**config.mk**
```make
export PLATFORM = asap7
export DESIGN_NAME = counter_reporter
export DESIGN_NICKNAME = d
export VERILOG_FILES = /design/src/rtl/counter_pkg.sv /design/src/rtl/counter_reporter.sv
export SDC_FILE = /design/constraint.sdc
export NUM_CORES = 1
export LEC_CHECK = 0
export BUFFER_PORTS_ARGS = -buffer_cell BUFx4_ASAP7_75t_R
export CAP_MARGIN = 0
export CELL_PAD_IN_SITES_DETAIL_PLACEMENT = 0
export CELL_PAD_IN_SITES_GLOBAL_PLACEMENT = 2
export CORE_MARGIN = 1.2
export CORE_UTILIZATION = 29
export CORNER = BC
export CTS_CLUSTER_DIAMETER = 40
export DETAILED_ROUTE_END_ITERATION = 6
export PLACE_DENSITY_LB_ADDON = 0.3
export SYNTH_ARGS = -nofsm -noshare
export SYNTH_HDL_FRONTEND = slang
export SYNTH_SLANG_ARGS = --single-unit
```
**constraint.sdc**
```tcl
# times in ps, capacitances in fF
create_clock -name clk_i -period 220 [get_ports clk_i]
set_clock_uncertainty 10 [all_clocks]
set_input_delay 11 -clock clk_i [delete_from_list [all_inputs] [get_ports clk_i]]
set_output_delay 11 -clock clk_i [all_outputs]
set_load 0.5 [all_outputs]
```
**src/rtl/counter_pkg.sv**
```systemverilog
// Shared definitions for the counter reporter.
// - state_e     : frame FSM states
// - HDR_DEFAULT : default frame header byte
// - frame_len() : bytes in one frame for a given counter width
package counter_pkg;

   typedef enum logic [2:0] {
      IDLE   = 3'd0,
      S_HDR  = 3'd1,
      S_C0   = 3'd2,
      S_C1   = 3'd3,
      S_CSUM = 3'd4
   } state_e;

   localparam logic [7:0] HDR_DEFAULT = 8'hA5;

   // Header + two counters of cnt_w/8 bytes each + checksum byte.
   function automatic int frame_len(input int cnt_w);
      return 2 * (cnt_w / 8) + 2;
   endfunction

endpackage

```
**src/rtl/counter_reporter.sv**
```systemverilog
// Captures two counter values on a snap request and streams them as a byte
// frame (HDR, Count0 MSB..LSB, Count1 MSB..LSB, XOR checksum) over a
// valid/ready interface. Snaps that arrive while a frame is busy are counted.
// Ports:
//   clk_i        rising-edge clock
//   rst_ni       asynchronous active-low reset
//   snap_i       capture-and-send request, one request per high cycle
//   count0_i     counter value 0
//   count1_i     counter value 1
//   tx_data_o    frame byte (registered)
//   tx_valid_o   tx_data_o valid (registered)
//   tx_ready_i   sink accepts the byte when tx_valid_o && tx_ready_i
//   busy_o       frame in progress
//   drop_cnt_o   saturating count of rejected snaps
module counter_reporter
   import counter_pkg::*;
#(
   parameter int         CNT_W = 64,
   parameter logic [7:0] HDR   = HDR_DEFAULT
) (
   input  logic             clk_i,
   input  logic             rst_ni,
   input  logic             snap_i,
   input  logic [CNT_W-1:0] count0_i,
   input  logic [CNT_W-1:0] count1_i,
   output logic [7:0]       tx_data_o,
   output logic             tx_valid_o,
   input  logic             tx_ready_i,
   output logic             busy_o,
   output logic [7:0]       drop_cnt_o
);

   localparam int N     = CNT_W / 8;
   localparam int IDX_W = (N > 1) ? $clog2(N) : 1;
   localparam logic [IDX_W-1:0] IDX_ZERO = {IDX_W{1'b0}};
   localparam logic [IDX_W-1:0] IDX_ONE  = IDX_W'(1);
   localparam logic [IDX_W-1:0] IDX_LAST = IDX_W'(N - 1);

   state_e           state_q, state_d;
   logic [IDX_W-1:0] idx_q, idx_d;
   logic [CNT_W-1:0] cap0_q, cap0_d;
   logic [CNT_W-1:0] cap1_q, cap1_d;
   logic [7:0]       csum_q, csum_d;
   logic [7:0]       data_q, data_d;
   logic             valid_q, valid_d;
   logic [7:0]       drop_q, drop_d;
   logic             accept_s;
   logic             take_snap_s;

   // Byte i of a captured value, counted from the MSB end.
   function automatic logic [7:0] sel_byte(input logic [CNT_W-1:0] v,
                                           input logic [IDX_W-1:0] i);
      return 8'(v >> (8 * (N - 1 - int'(i))));
   endfunction

   assign accept_s = valid_q & tx_ready_i;

   // Next-state logic: the byte for the next position is prepared on accept,
   // so the outputs stay registered and never bubble inside a frame.
   always_comb begin
      state_d     = state_q;
      idx_d       = idx_q;
      cap0_d      = cap0_q;
      cap1_d      = cap1_q;
      csum_d      = csum_q;
      data_d      = data_q;
      valid_d     = valid_q;
      take_snap_s = 1'b0;

      case (state_q)
         IDLE: begin
            if (snap_i) begin
               take_snap_s = 1'b1;
            end else begin
               valid_d = 1'b0;
            end
         end
         S_HDR: begin
            if (accept_s) begin
               state_d = S_C0;
               idx_d   = IDX_ZERO;
               data_d  = sel_byte(cap0_q, IDX_ZERO);
            end else begin
               state_d = S_HDR;
            end
         end
         S_C0: begin
            if (accept_s) begin
               csum_d = csum_q ^ data_q;
               if (idx_q == IDX_LAST) begin
                  state_d = S_C1;
                  idx_d   = IDX_ZERO;
                  data_d  = sel_byte(cap1_q, IDX_ZERO);
               end else begin
                  idx_d  = idx_q + IDX_ONE;
                  data_d = sel_byte(cap0_q, idx_q + IDX_ONE);
               end
            end else begin
               state_d = S_C0;
            end
         end
         S_C1: begin
            if (accept_s) begin
               csum_d = csum_q ^ data_q;
               if (idx_q == IDX_LAST) begin
                  // Checksum byte already includes the byte being accepted now.
                  state_d = S_CSUM;
                  idx_d   = IDX_ZERO;
                  data_d  = csum_q ^ data_q;
               end else begin
                  idx_d  = idx_q + IDX_ONE;
                  data_d = sel_byte(cap1_q, idx_q + IDX_ONE);
               end
            end else begin
               state_d = S_C1;
            end
         end
         S_CSUM: begin
            if (accept_s && snap_i) begin
               take_snap_s = 1'b1;
            end else if (accept_s) begin
               state_d = IDLE;
               valid_d = 1'b0;
               data_d  = 8'h00;
            end else begin
               state_d = S_CSUM;
            end
         end
         default: begin
            state_d = IDLE;
            valid_d = 1'b0;
            data_d  = 8'h00;
         end
      endcase

      if (take_snap_s) begin
         cap0_d  = count0_i;
         cap1_d  = count1_i;
         csum_d  = HDR;
         data_d  = HDR;
         valid_d = 1'b1;
         idx_d   = IDX_ZERO;
         state_d = S_HDR;
      end else begin
         cap0_d = cap0_d;
      end

      if (snap_i && !take_snap_s && (drop_q != 8'hFF)) begin
         drop_d = drop_q + 8'd1;
      end else begin
         drop_d = drop_q;
      end
   end

   // State and output registers; reset aborts any frame immediately.
   always_ff @(posedge clk_i or negedge rst_ni) begin
      if (!rst_ni) begin
         state_q <= IDLE;
         idx_q   <= IDX_ZERO;
         cap0_q  <= {CNT_W{1'b0}};
         cap1_q  <= {CNT_W{1'b0}};
         csum_q  <= 8'h00;
         data_q  <= 8'h00;
         valid_q <= 1'b0;
         drop_q  <= 8'h00;
      end else begin
         state_q <= state_d;
         idx_q   <= idx_d;
         cap0_q  <= cap0_d;
         cap1_q  <= cap1_d;
         csum_q  <= csum_d;
         data_q  <= data_d;
         valid_q <= valid_d;
         drop_q  <= drop_d;
      end
   end

   assign tx_data_o  = data_q;
   assign tx_valid_o = valid_q;
   assign busy_o     = (state_q != IDLE);
   assign drop_cnt_o = drop_q;

endmodule
```
==> impl_metrics.json, run 1 <==
{
  "grt_pass1_vias": 9242,
  "violations": "hold timing",
  "worstPathMaxFanout": 38,
  "cp_cell_sequence": "AND3x2 > OAI21x1 > BUFx6f > NAND2x1 > OA21x2 > BUFx2",
  "synth.distinct_cells": 41,
  "dp_hpwl_mm": 2.50,
  "cts_sinks": 159,
  "ys.flop_type": "DFFASRHQNx1",
  "drtAntennaViolNets": 0,
  "status": "finished, violations left",
  "combPwrFrac_pct": 49.1,
  "intPower_uw": 4470,
  "endpoint_kind": "flop",
  "drc": 0,
  "power_switching_uw": 2290,
  "grtUsagem2_pct": 19.1,
  "worst_hold_slack_ps": -16.0,
  "slew_headroom_pct": 42.0,
  "finalSetupViolCount": 0,
  "power-per-cell-area_nw_per_um2": 34300,
  "placed_area_um2": 149,
  "maxCapViolations": 0,
  "vias": 11300,
  "period_minus_slack_ps": 217,
  "slew_viol_final": 0,
  "cp-start-kind": "flop",
  "pwr-share-clk_pct": 15.8,
  "cts_max_path_buffers": 2,
  "clk_pin_slew_ps": 15,
  "grt_pass1_wl_mm": 5.17,
  "required_ps": 263,
  "io_pins": 150,
  "synth_warnings": 1,
  "drive_gt1_share_pct": 57.4,
  "wirelength_mm": 3.71,
  "grt_start_max_net_pins": 46,
  "row_count": 75,
  "die_area_um2": 526,
  "synthCells": 805,
  "wire_per_inst_um": 1.99,
  "io_buffers": 149,
  "drtIter0Drc": 267,
  "die_width_um": 22.9,
  "avgSynthCellArea_um2": 0.152,
  "use_m4_pct": 2.88,
  "start_util_pct": 29.5,
  "ys_async_sr_fraction_pct": 100,
  "grt.m3_usage_pct": 14.7,
  "numCtsBuffers": 17,
  "synthToLayoutAreaGrowth_pct": 61.3,
  "n_antenna_cell": 0,
  "mappedNetlistArea_um2": 122,
  "cts_tree": "done",
  "coreArea_um2": 414,
  "period_share_pct": 98.5,
  "grt_use_total_pct": 7.93,
  "hold_path_class": "input port to flop",
  "clk_latency_ps": 70,
  "globalplace.congestion": 0.539,
  "max_freq_mhz": 4620,
  "p_leak_uw": 0.107,
  "cts_max_level": 4,
  "top_usage_layer": "M2",
  "switching_share_pct": 33.9,
  "hold_viol": 32,
  "final_nets": 1835,
  "final_util_pct": 47.6,
  "final_cell_area_um2": 197,
  "die_h_um": 22.9,
  "setup.worst_path.class": "flop to flop",
  "seq_area_frac_synth_pct": 49.3,
  "root_buffer": "BUFx4",
  "synth-seq-cells": 159,
  "grt_overflow": 0,
  "seqPwrFrac_pct": 35.2,
  "tightest_slew_ps": 185,
  "cp_slowest_stage_delay_ps": 53,
  "via_per_inst": 6.05,
  "cp.arrival_ps": 260,
  "cp_slowest_cell": "DFFASRHQNx1",
  "dr.pass1.iters": 4,
  "ir_drop_mv": 11.5,
  "fin_setup_tns_ps": 0,
  "power_uw": 6760
}
power groups by stage:
stage,registers [µW],clock network (µW),logic (µW)
floorplan,2300,0,2390
global placement,2410,0,2850
detailed placement,2410,0,2860
CTS,2390,1080,3080
global route,2410,1120,3470
finish,2380,1070,3320
synthesized netlist by cell type, types with 2 or more instances:
cell type,number,area share (%)
AND4x1,3,0.25
AO32x1,2,0.19
AOI21x1,8,0.76
NAND2x1,49,3.5
DFFASRHQNx1,159,49
AND2x4,2,0.24
OA31x2,2,0.36
AOI221x1,6,1.0
BUFx6f,11,1.3
AO221x1,10,1.2
AO21x1,131,9.4
BUFx3,7,0.50
OA211x2,22,2.1
OA33x2,6,0.72
NOR2x1,91,6.5
AOI211x1,5,0.72
INVx1,40,1.4
AND3x1,17,1.2
OA21x2,44,3.7
OR3x1,28,2.0
OAI21x1,14,1.3
AO222x2,8,1.1
AND2x2,56,4.0
OR2x2,12,0.86
AO31x2,2,0.38
BUFx2,39,2.3
XNOR2x2,13,1.7
OR4x1,3,0.25
OAI22x1,3,0.36
sequential cells by signal (all words and copies together), names as in the netlist:
| register | count |
|---|---|
| csum_q | 8 |
| state_q | 3 |
| tx_valid_o | 1 |
| cap1_q | 64 |
| drop_cnt_o | 8 |
| idx_q | 3 |
| cap0_q | 64 |
| tx_data_o | 8 |
final timing paths:
path,from,to,slack [ps],cells past startpoint
worst max-delay path,state_q[1],cap1_q[59],3,6
worst min-delay path,count1_i[21],cap1_q[21],-16,5
worst max register to register,state_q[1],cap1_q[59],3,6
worst min register to register,drop_cnt_o[2],drop_cnt_o[2],37,1
max in group asynchronous,rst_ni,cap0_q[56],112,6
min in group asynchronous,rst_ni,cap1_q[17],11,5
layout make-up:
class                      instances  area [µm²]
clock buffer                      21        4.24
clock inverter                    11        1.31
fill                            2155         217
inverter                          42        1.91
multi-input combinational        544        54.7
sequential                       159        60.3
tap                              150        4.37
tie                              159        6.95
timing repair buffer             780        63.5
cell families (layout without fill, tap and decap cells):
| kind of cell | count (synthesis) | after routing | share of synthesized area (%) |
|---|---|---|---|
| other | 1 | 159 | 0.0358 |
| xor gates and xnor gates | 14 | 14 | 1.85 |
| and+or+nand+nor | 264 | 264 | 19.2 |
| DFF | 159 | 159 | 49.3 |
| AOI/OAI and AO/OA | 266 | 266 | 23.7 |
| buffers and inverters | 101 | 854 | 5.98 |
worst max-delay path, delay by kind of cell, from the launching register on:
| family | cells | cell delay (ps) |
|---|---|---|
| AO/OA/AOI/OAI | 2 | 32 |
| flip-flops | 1 | 53 |
| AND/OR/NAND/NOR | 2 | 49 |
| buffers and inverters | 2 | 34 |
stage by stage:
stage / hold WS [ps] / worst slack [ps] / instances
floorplan: -15.9 / 22.4 / 963
global placement: 21.4 / 4.14 / 1252
detailed placement: 21.4 / 3.60 / 1252
CTS: -41.6 / 0.335 / 1544
global route: -22.0 / -1.02 / 1866
finish: -16.0 / 3.34 / 1866
layer usage:
metal  routed length [µm]  up-vias
M7                      0        -
M6                      0        0
M5                    112        0
M4                    263       98
M3                   1800      503
M2                   1530     6280
M1                      -     4404
placed cells by master, fill, tap and decap left out, types with 2 or more instances in the layout:
| master | Yosys | routed |
|---|---|---|
| BUFx2 | 39 | 573 |
| DFFASRHQNx1 | 159 | 159 |
| TIEHIx1 | 1 | 159 |
| BUFx4 | 0 | 150 |
| AO21x1 | 131 | 131 |
| NOR2x1 | 91 | 91 |
| AND2x2 | 56 | 56 |
| NAND2x1 | 49 | 49 |
| OA21x2 | 44 | 44 |
| INVx1 | 40 | 40 |
| BUFx3 | 7 | 35 |
| OR3x1 | 28 | 27 |
| OA211x2 | 22 | 22 |
| BUFx6f | 11 | 21 |
| AND3x1 | 17 | 16 |
| BUFx10 | 0 | 16 |
| OAI21x1 | 14 | 14 |
| XNOR2x2 | 13 | 13 |
| OR2x2 | 12 | 12 |
| AO221x1 | 10 | 10 |
| AOI21x1 | 8 | 8 |
| INVx5 | 0 | 8 |
| AO222x2 | 8 | 8 |
| AOI221x1 | 6 | 6 |
| OA33x2 | 6 | 6 |
| AOI211x1 | 5 | 5 |
| OR4x1 | 3 | 3 |
| OAI22x1 | 3 | 3 |
| AND4x1 | 3 | 3 |
| BUFx12 | 0 | 3 |
| AND2x4 | 2 | 2 |
| AO31x2 | 2 | 2 |
| AO32x1 | 2 | 2 |
| OA31x2 | 2 | 2 |
| INVx4 | 0 | 2 |
repair_timing:
| action | in CTS | in global routing |
|---|---|---|
| cloned | 0 | 2 |
| setup buffers | 1 | 7 |
| hold buffers | 259 | 313 |
| resized for setup | 0 | 7 |
| hold endpoints to repair | 302 | 151 |
| endpoints found under the setup margin | 2 | 25 |
| pin swaps | 0 | 1 |
(Power assumes the default switching activity.)
==> inputs of run 2 (changes only) <==
--- a/config.mk
+++ b/config.mk
@@ -15,6 +15,7 @@
 export CTS_CLUSTER_DIAMETER = 40
 export DETAILED_ROUTE_END_ITERATION = 6
 export PLACE_DENSITY_LB_ADDON = 0.3
+export RECOVER_POWER = 50
 export SYNTH_ARGS = -nofsm -noshare
 export SYNTH_HDL_FRONTEND = slang
 export SYNTH_SLANG_ARGS = --single-unit
==> run 2 against run 1 <==
  * Count of clock-buffer cells in the layout stayed put
  * Highest routed layer unchanged
  * Largest cell class unchanged
  * The run still ends with hold timing unresolved
  * Fmax is 0.17% higher
  * Via count fell by 0.16%
  * Cell area shrank 0.13%
  * Combinational power about the same
==> impl_metrics.json, run 2 (synthesis results as in run 1) <==
{
  "status": "finished, violations left",
  "violations": "hold timing",
  "tightest_slew_ps": 185,
  "cp_cell_sequence": "AND3x2 > OAI21x1 > BUFx6f > NAND2x1 > OA21x2 > BUFx2",
  "root_buffer": "BUFx4",
  "fin_cells": 1866,
  "row_count": 75,
  "io_pins": 150,
  "dp_hpwl_mm": 2.50,
  "placed_area_um2": 149,
  "io_buffers": 149,
  "cts_max_path_buffers": 2,
  "die_area_um2": 526,
  "period_minus_slack_ps": 216,
  "vias": 11300,
  "setup.worst_path.class": "flop to flop",
  "slew_headroom_pct": 42.2,
  "grt_pass1_wl_mm": 5.17,
  "hold_path_class": "input port to flop",
  "required_ps": 263,
  "dr.pass1.iters": 3,
  "grt_use_total_pct": 7.93,
  "layout_common_cells": "BUFx2, DFFASRHQNx1, TIEHIx1, BUFx4, AO21x1",
  "power-per-cell-area_nw_per_um2": 34300,
  "finalSetupViolCount": 0,
  "cp.arrival_ps": 260,
  "worstPathMaxFanout": 38,
  "layout_commonest_cell": "BUFx2",
  "grt_overflow": 0,
  "period_share_pct": 98.3,
  "start_util_pct": 29.5,
  "wire_per_inst_um": 1.99,
  "endpoint_kind": "flop",
  "maxCapViolations": 0,
  "globalplace.congestion": 0.539,
  "final_nets": 1835,
  "clk_latency_ps": 70,
  "reg_top3": "cap0_q: 64 flops, cap1_q: 64 flops",
  "die_width_um": 22.9,
  "grt_pass1_vias": 9242,
  "cp_slowest_stage_delay_ps": 53,
  "power_uw": 6760,
  "numCtsBuffers": 17,
  "coreArea_um2": 414,
  "grt_start_max_net_pins": 46,
  "drtIter0Drc": 251,
  "worst-r2r-setup-slack_ps": 4,
  "p_leak_uw": 0.106,
  "cp_slowest_cell": "DFFASRHQNx1",
  "slew_viol_final": 0,
  "wl_m2_mm": 1.54,
  "final_cell_area_um2": 197,
  "cts_max_level": 4,
  "wirelength_mm": 3.71,
  "synthToLayoutAreaGrowth_pct": 61.1,
  "drc": 0,
  "cts_tree": "done",
  "drive_gt1_share_pct": 57.4,
  "drtAntennaViolNets": 0,
  "worst_hold_slack_ps": -15.6,
  "die_h_um": 22.9,
  "cts_sinks": 159,
  "max_freq_mhz": 4620,
  "cp-start-kind": "flop",
  "via_per_inst": 6.04,
  "ir_drop_mv": 11.5,
  "dp.cells": 1252,
  "route.m4.wl_um": 255,
  "wl_m3_mm": 1.80,
  "n_antenna_cell": 0,
  "clk_pin_slew_ps": 14,
  "hold_viol": 32,
  "final_util_pct": 47.5
}
run 2: path summary, 6_finish.rpt:
check / startpoint / cells after the start / end
min reg2reg: drop_cnt_o[2] / 1 / drop_cnt_o[2]
max in group asynchronous: rst_ni / 6 / cap0_q[56]
min in group asynchronous: rst_ni / 5 / cap1_q[17]
min: count1_i[21] / 5 / cap1_q[21]
max reg2reg: state_q[1] / 6 / cap1_q[59]
max: state_q[1] / 6 / cap1_q[59]
run 2: area by class of cell:
| cell class | count | area [µm²] |
|---|---|---|
| Sequential cell | 159 | 60.3 |
| Timing Repair Buffer | 780 | 63.2 |
| Clock buffer | 21 | 4.24 |
| Inverter | 42 | 1.91 |
| Fill cell | 2161 | 217 |
| Tap cell | 150 | 4.37 |
| Multi-Input combinational cell | 544 | 54.7 |
| Tie cell | 159 | 6.95 |
| Clock inverter | 11 | 1.31 |
run 2: worst max-delay path, delay by kind of cell (launching register included):
| kind | cells | cell delay (ps) |
|---|---|---|
| flip-flops | 1 | 53 |
| AND/OR/NAND/NOR | 2 | 49 |
| buffers and inverters | 2 | 34 |
| AO/OA/AOI/OAI | 2 | 32 |
run 2: power by group:
part | leakage [µW] | total, µW | switching [µW] | internal, µW
registers | 0.0187 | 2380 | 490 | 1890
clock network | 0.00491 | 1060 | 483 | 581
logic | 0.0826 | 3320 | 1320 | 2000
run 2: stage by stage:
stage / hold WS (ps) / setup WS [ps] / setup TNS (ps)
detailed placement: 21.4 / 3.60 / 0
finish: -15.6 / 3.72 / 0
floorplan: -15.9 / 22.4 / 0
global placement: 21.4 / 4.14 / 0
global route: -22.0 / -1.02 / -2.05
CTS: -41.6 / 0.335 / 0
run 2: timing repair:
action                     CTS  global route
resized for setup            0             7
hold buffers               259           313
gates cloned                 0             2
hold endpoints to repair   302           151
pin swaps                    0             1
setup buffers                1             7
setup endpoints to repair    2            25
run 2: layer usage:
metal / share of wire [%] / vias to the layer above / global-route usage (%)
M6: 0 / 0 / 0
M3: 49 / 470 / 14.7
M2: 41 / 6298 / 19.1
M5: 3.0 / 0 / 2.28
M4: 6.9 / 95 / 2.88
M7: 0 / - / 0
M1: - / 4404 / -
==> inputs of run 3 (changes only) <==
--- a/config.mk
+++ b/config.mk
@@ -10,7 +10,7 @@
 export CELL_PAD_IN_SITES_DETAIL_PLACEMENT = 0
 export CELL_PAD_IN_SITES_GLOBAL_PLACEMENT = 2
 export CORE_MARGIN = 1.2
-export CORE_UTILIZATION = 29
+export CORE_UTILIZATION = 35
 export CORNER = BC
 export CTS_CLUSTER_DIAMETER = 40
 export DETAILED_ROUTE_END_ITERATION = 6
==> constraint.sdc (replaced) <==
# times in ps, capacitances in fF
create_clock -name clk_i -period 183 [get_ports clk_i]
set_clock_uncertainty 10 [all_clocks]
set_input_delay 9.15 -clock clk_i [delete_from_list [all_inputs] [get_ports clk_i]]
set_output_delay 9.15 -clock clk_i [all_outputs]
set_load 0.5 [all_outputs]
==> run 3 against run 2 <==
  * The run ends with hold timing, setup timing unresolved
  * Critical path depth rose by 1
  * Largest power group unchanged
  * Global-route usage rose by 1.4 points
  * Critical endpoint is now tx_data_o[3]
  * Non-clock buffer count rose by 146
  * Flip-flop and latch count did not move
  * Worst hold slack improved by 2.5 ps
  * Largest cell class unchanged
  * First-iteration DRC count rose by 4.0%
  * Critical path type unchanged
  * Register-to-register slack got worse by 32 ps
  * Total power rose by 29%
  * Count of clock-buffer cells in the layout fell by 1
==> impl_metrics.json, run 3 (synthesis results as in run 1) <==
{
  "drtIter0Drc": 261,
  "hold_viol": 10,
  "drc": 0,
  "power-per-cell-area_nw_per_um2": 39200,
  "reg_top3": "cap0_q: 64 flops, cap1_q: 64 flops",
  "die_area_um2": 445,
  "wire_per_inst_um": 2.04,
  "cts_tree": "done",
  "final_cell_area_um2": 223,
  "violations": "hold timing, setup timing",
  "holdPathEnd": "cap0_q[24]",
  "clk_pin_slew_ps": 14,
  "io_buffers": 149,
  "maxCapViolations": 0,
  "row_count": 68,
  "numCtsBuffers": 17,
  "final_util_pct": 65.1,
  "die_width_um": 21.1,
  "combPwrFrac_pct": 52.1,
  "io_pins": 150,
  "start_util_pct": 35.8,
  "wl_m3_mm": 2.15,
  "cts_max_level": 4,
  "hold_path_class": "input port to flop",
  "worst-r2r-setup-slack_ps": -28,
  "finalSetupViolCount": 155,
  "grt_pass1_vias": 9964,
  "drive_gt1_share_pct": 66.5,
  "clk_latency_ps": 67,
  "period_share_pct": 115,
  "worstReg2RegEnd": "tx_data_o[3]",
  "coreArea_um2": 342,
  "worstPathMaxFanout": 11,
  "final_nets": 1981,
  "grt_overflow": 0,
  "hold_start": "count0_i[24]",
  "slew_viol_final": 0,
  "ir_drop_mv": 12.7,
  "status": "finished, violations left",
  "required_ps": 223,
  "switching_share_pct": 34.7,
  "synthToLayoutAreaGrowth_pct": 81.9,
  "dr.pass1.iters": 4,
  "vias": 12400,
  "drtAntennaViolNets": 0,
  "cp-start-kind": "flop",
  "grt_use_total_pct": 9.33,
  "fin_ws_ps": -27.8,
  "n_antenna_cell": 0,
  "grt_pass1_wl_mm": 5.32,
  "pwr-share-clk_pct": 14.1,
  "power_uw": 8730,
  "slew_headroom_pct": 65.6,
  "placed_area_um2": 159,
  "die_h_um": 21.1,
  "r2r_start": "idx_q[1]",
  "layout_common_cells": "BUFx2, DFFASRHQNx1, TIEHIx1, BUFx4, AO21x1",
  "tightest_slew_ps": 110,
  "worst_hold_slack_ps": -13.1,
  "seqPwrFrac_pct": 33.8,
  "cts_max_path_buffers": 2,
  "power_switching_uw": 3030,
  "rsz0062_at_grt": "true",
  "cts_sinks": 159,
  "route.m4.wl_um": 341,
  "wirelength_mm": 4.08,
  "num-fill-cells": 1561,
  "whs_path_depth": 5,
  "period_minus_slack_ps": 211,
  "setup.worst_path.class": "flop to flop",
  "cp.arrival_ps": 251,
  "wl_m2_mm": 1.44,
  "r2r_cells": 7,
  "p_leak_uw": 0.140,
  "grt_start_max_net_pins": 31,
  "layout_commonest_cell": "BUFx2",
  "root_buffer": "BUFx4",
  "max_freq_mhz": 4740,
  "via_per_inst": 6.18,
  "dp_hpwl_mm": 2.46,
  "endpoint_kind": "flop",
  "intPower_uw": 5700,
  "globalplace.congestion": 0.572
}
run 3: cell types whose count changed in the layout (fill, tap and decap cells not counted), sizes merged:
cell     previous run  this run
BUF               801       946
CKINVDC             1         2
run 3: power groups by stage:
stage               registers [µW]  logic (µW)  clock network [µW]
floorplan                     2870        3050                   0
global placement              2940        3920                   0
detailed placement            2930        3950                   0
CTS                           2930        4240                1240
global route                  2980        4710                1280
finish                        2950        4550                1230
run 3: per-layer routing:
metal / up-vias / track usage (%) / part of all wire, %
M6: 0 / 0 / 0
M3: 737 / 18.8 / 53
M2: 6800 / 21.5 / 35
M7: - / 0 / 0
M1: 4697 / - / -
M5: 2 / 2.31 / 3.5
M4: 120 / 2.81 / 8.4
run 3: layout make-up:
cell class              count  area, µm²  share of cell area (%)
clock buffers              20       3.91                    1.76
clock inverters            12       1.59                   0.714
inverters                  42       1.95                   0.878
multi-input cells         544       61.3                    27.6
flip-flops and latches    159       60.3                    27.1
well taps                 136       3.97                    1.78
tie cells                 159       6.95                    3.12
repair buffers            926       82.6                    37.1
run 3: worst max-delay path by stage:
stage | end | from | slack [ps]
2_1_floorplan | tx_data_o[1] | state_q[0] | -11
3_3_place_gp | tx_data_o[5] | idx_q[1] | -22
3_5_place_dp | tx_data_o[5] | idx_q[1] | -22
4_1_cts | cap0_q[12] | state_q[0] | -25
5_1_grt | cap0_q[31] | state_q[0] | -33
6_report | tx_data_o[3] | idx_q[1] | -28
run 3: timing repair:
| item | in CTS | in global routing |
|---|---|---|
| endpoints found under the hold margin | 299 | 125 |
| pin swaps | 15 | 22 |
| endpoints found under the setup margin | 147 | 162 |
| hold buffers | 274 | 334 |
| resized for setup | 92 | 75 |
| cloned | 13 | 9 |
| setup buffers | 18 | 23 |
run 3: worst max-delay path, cell delays in order (launching register included):
cell and delay (ps):
DFFASRHQNx1 46, BUFx6f 21, BUFx3 19, AND2x2 14
AO21x1 18, AO222x2 30, AOI211x1 11, OA33x2 21
run 3: through the flow:
stage                     TNS [ps]  worst slack (ps)  hold WS, ps  instances
after CTS                    -1974             -25.3        -28.8       1639
final                        -2622             -27.8        -13.1       1998
after floorplan               -585             -10.6        -17.8        963
after detailed placement      -581             -22.3         11.0       1302
after global routing         -3303             -32.7        -15.1       1998
after global placement        -646             -21.6         11.9       1302
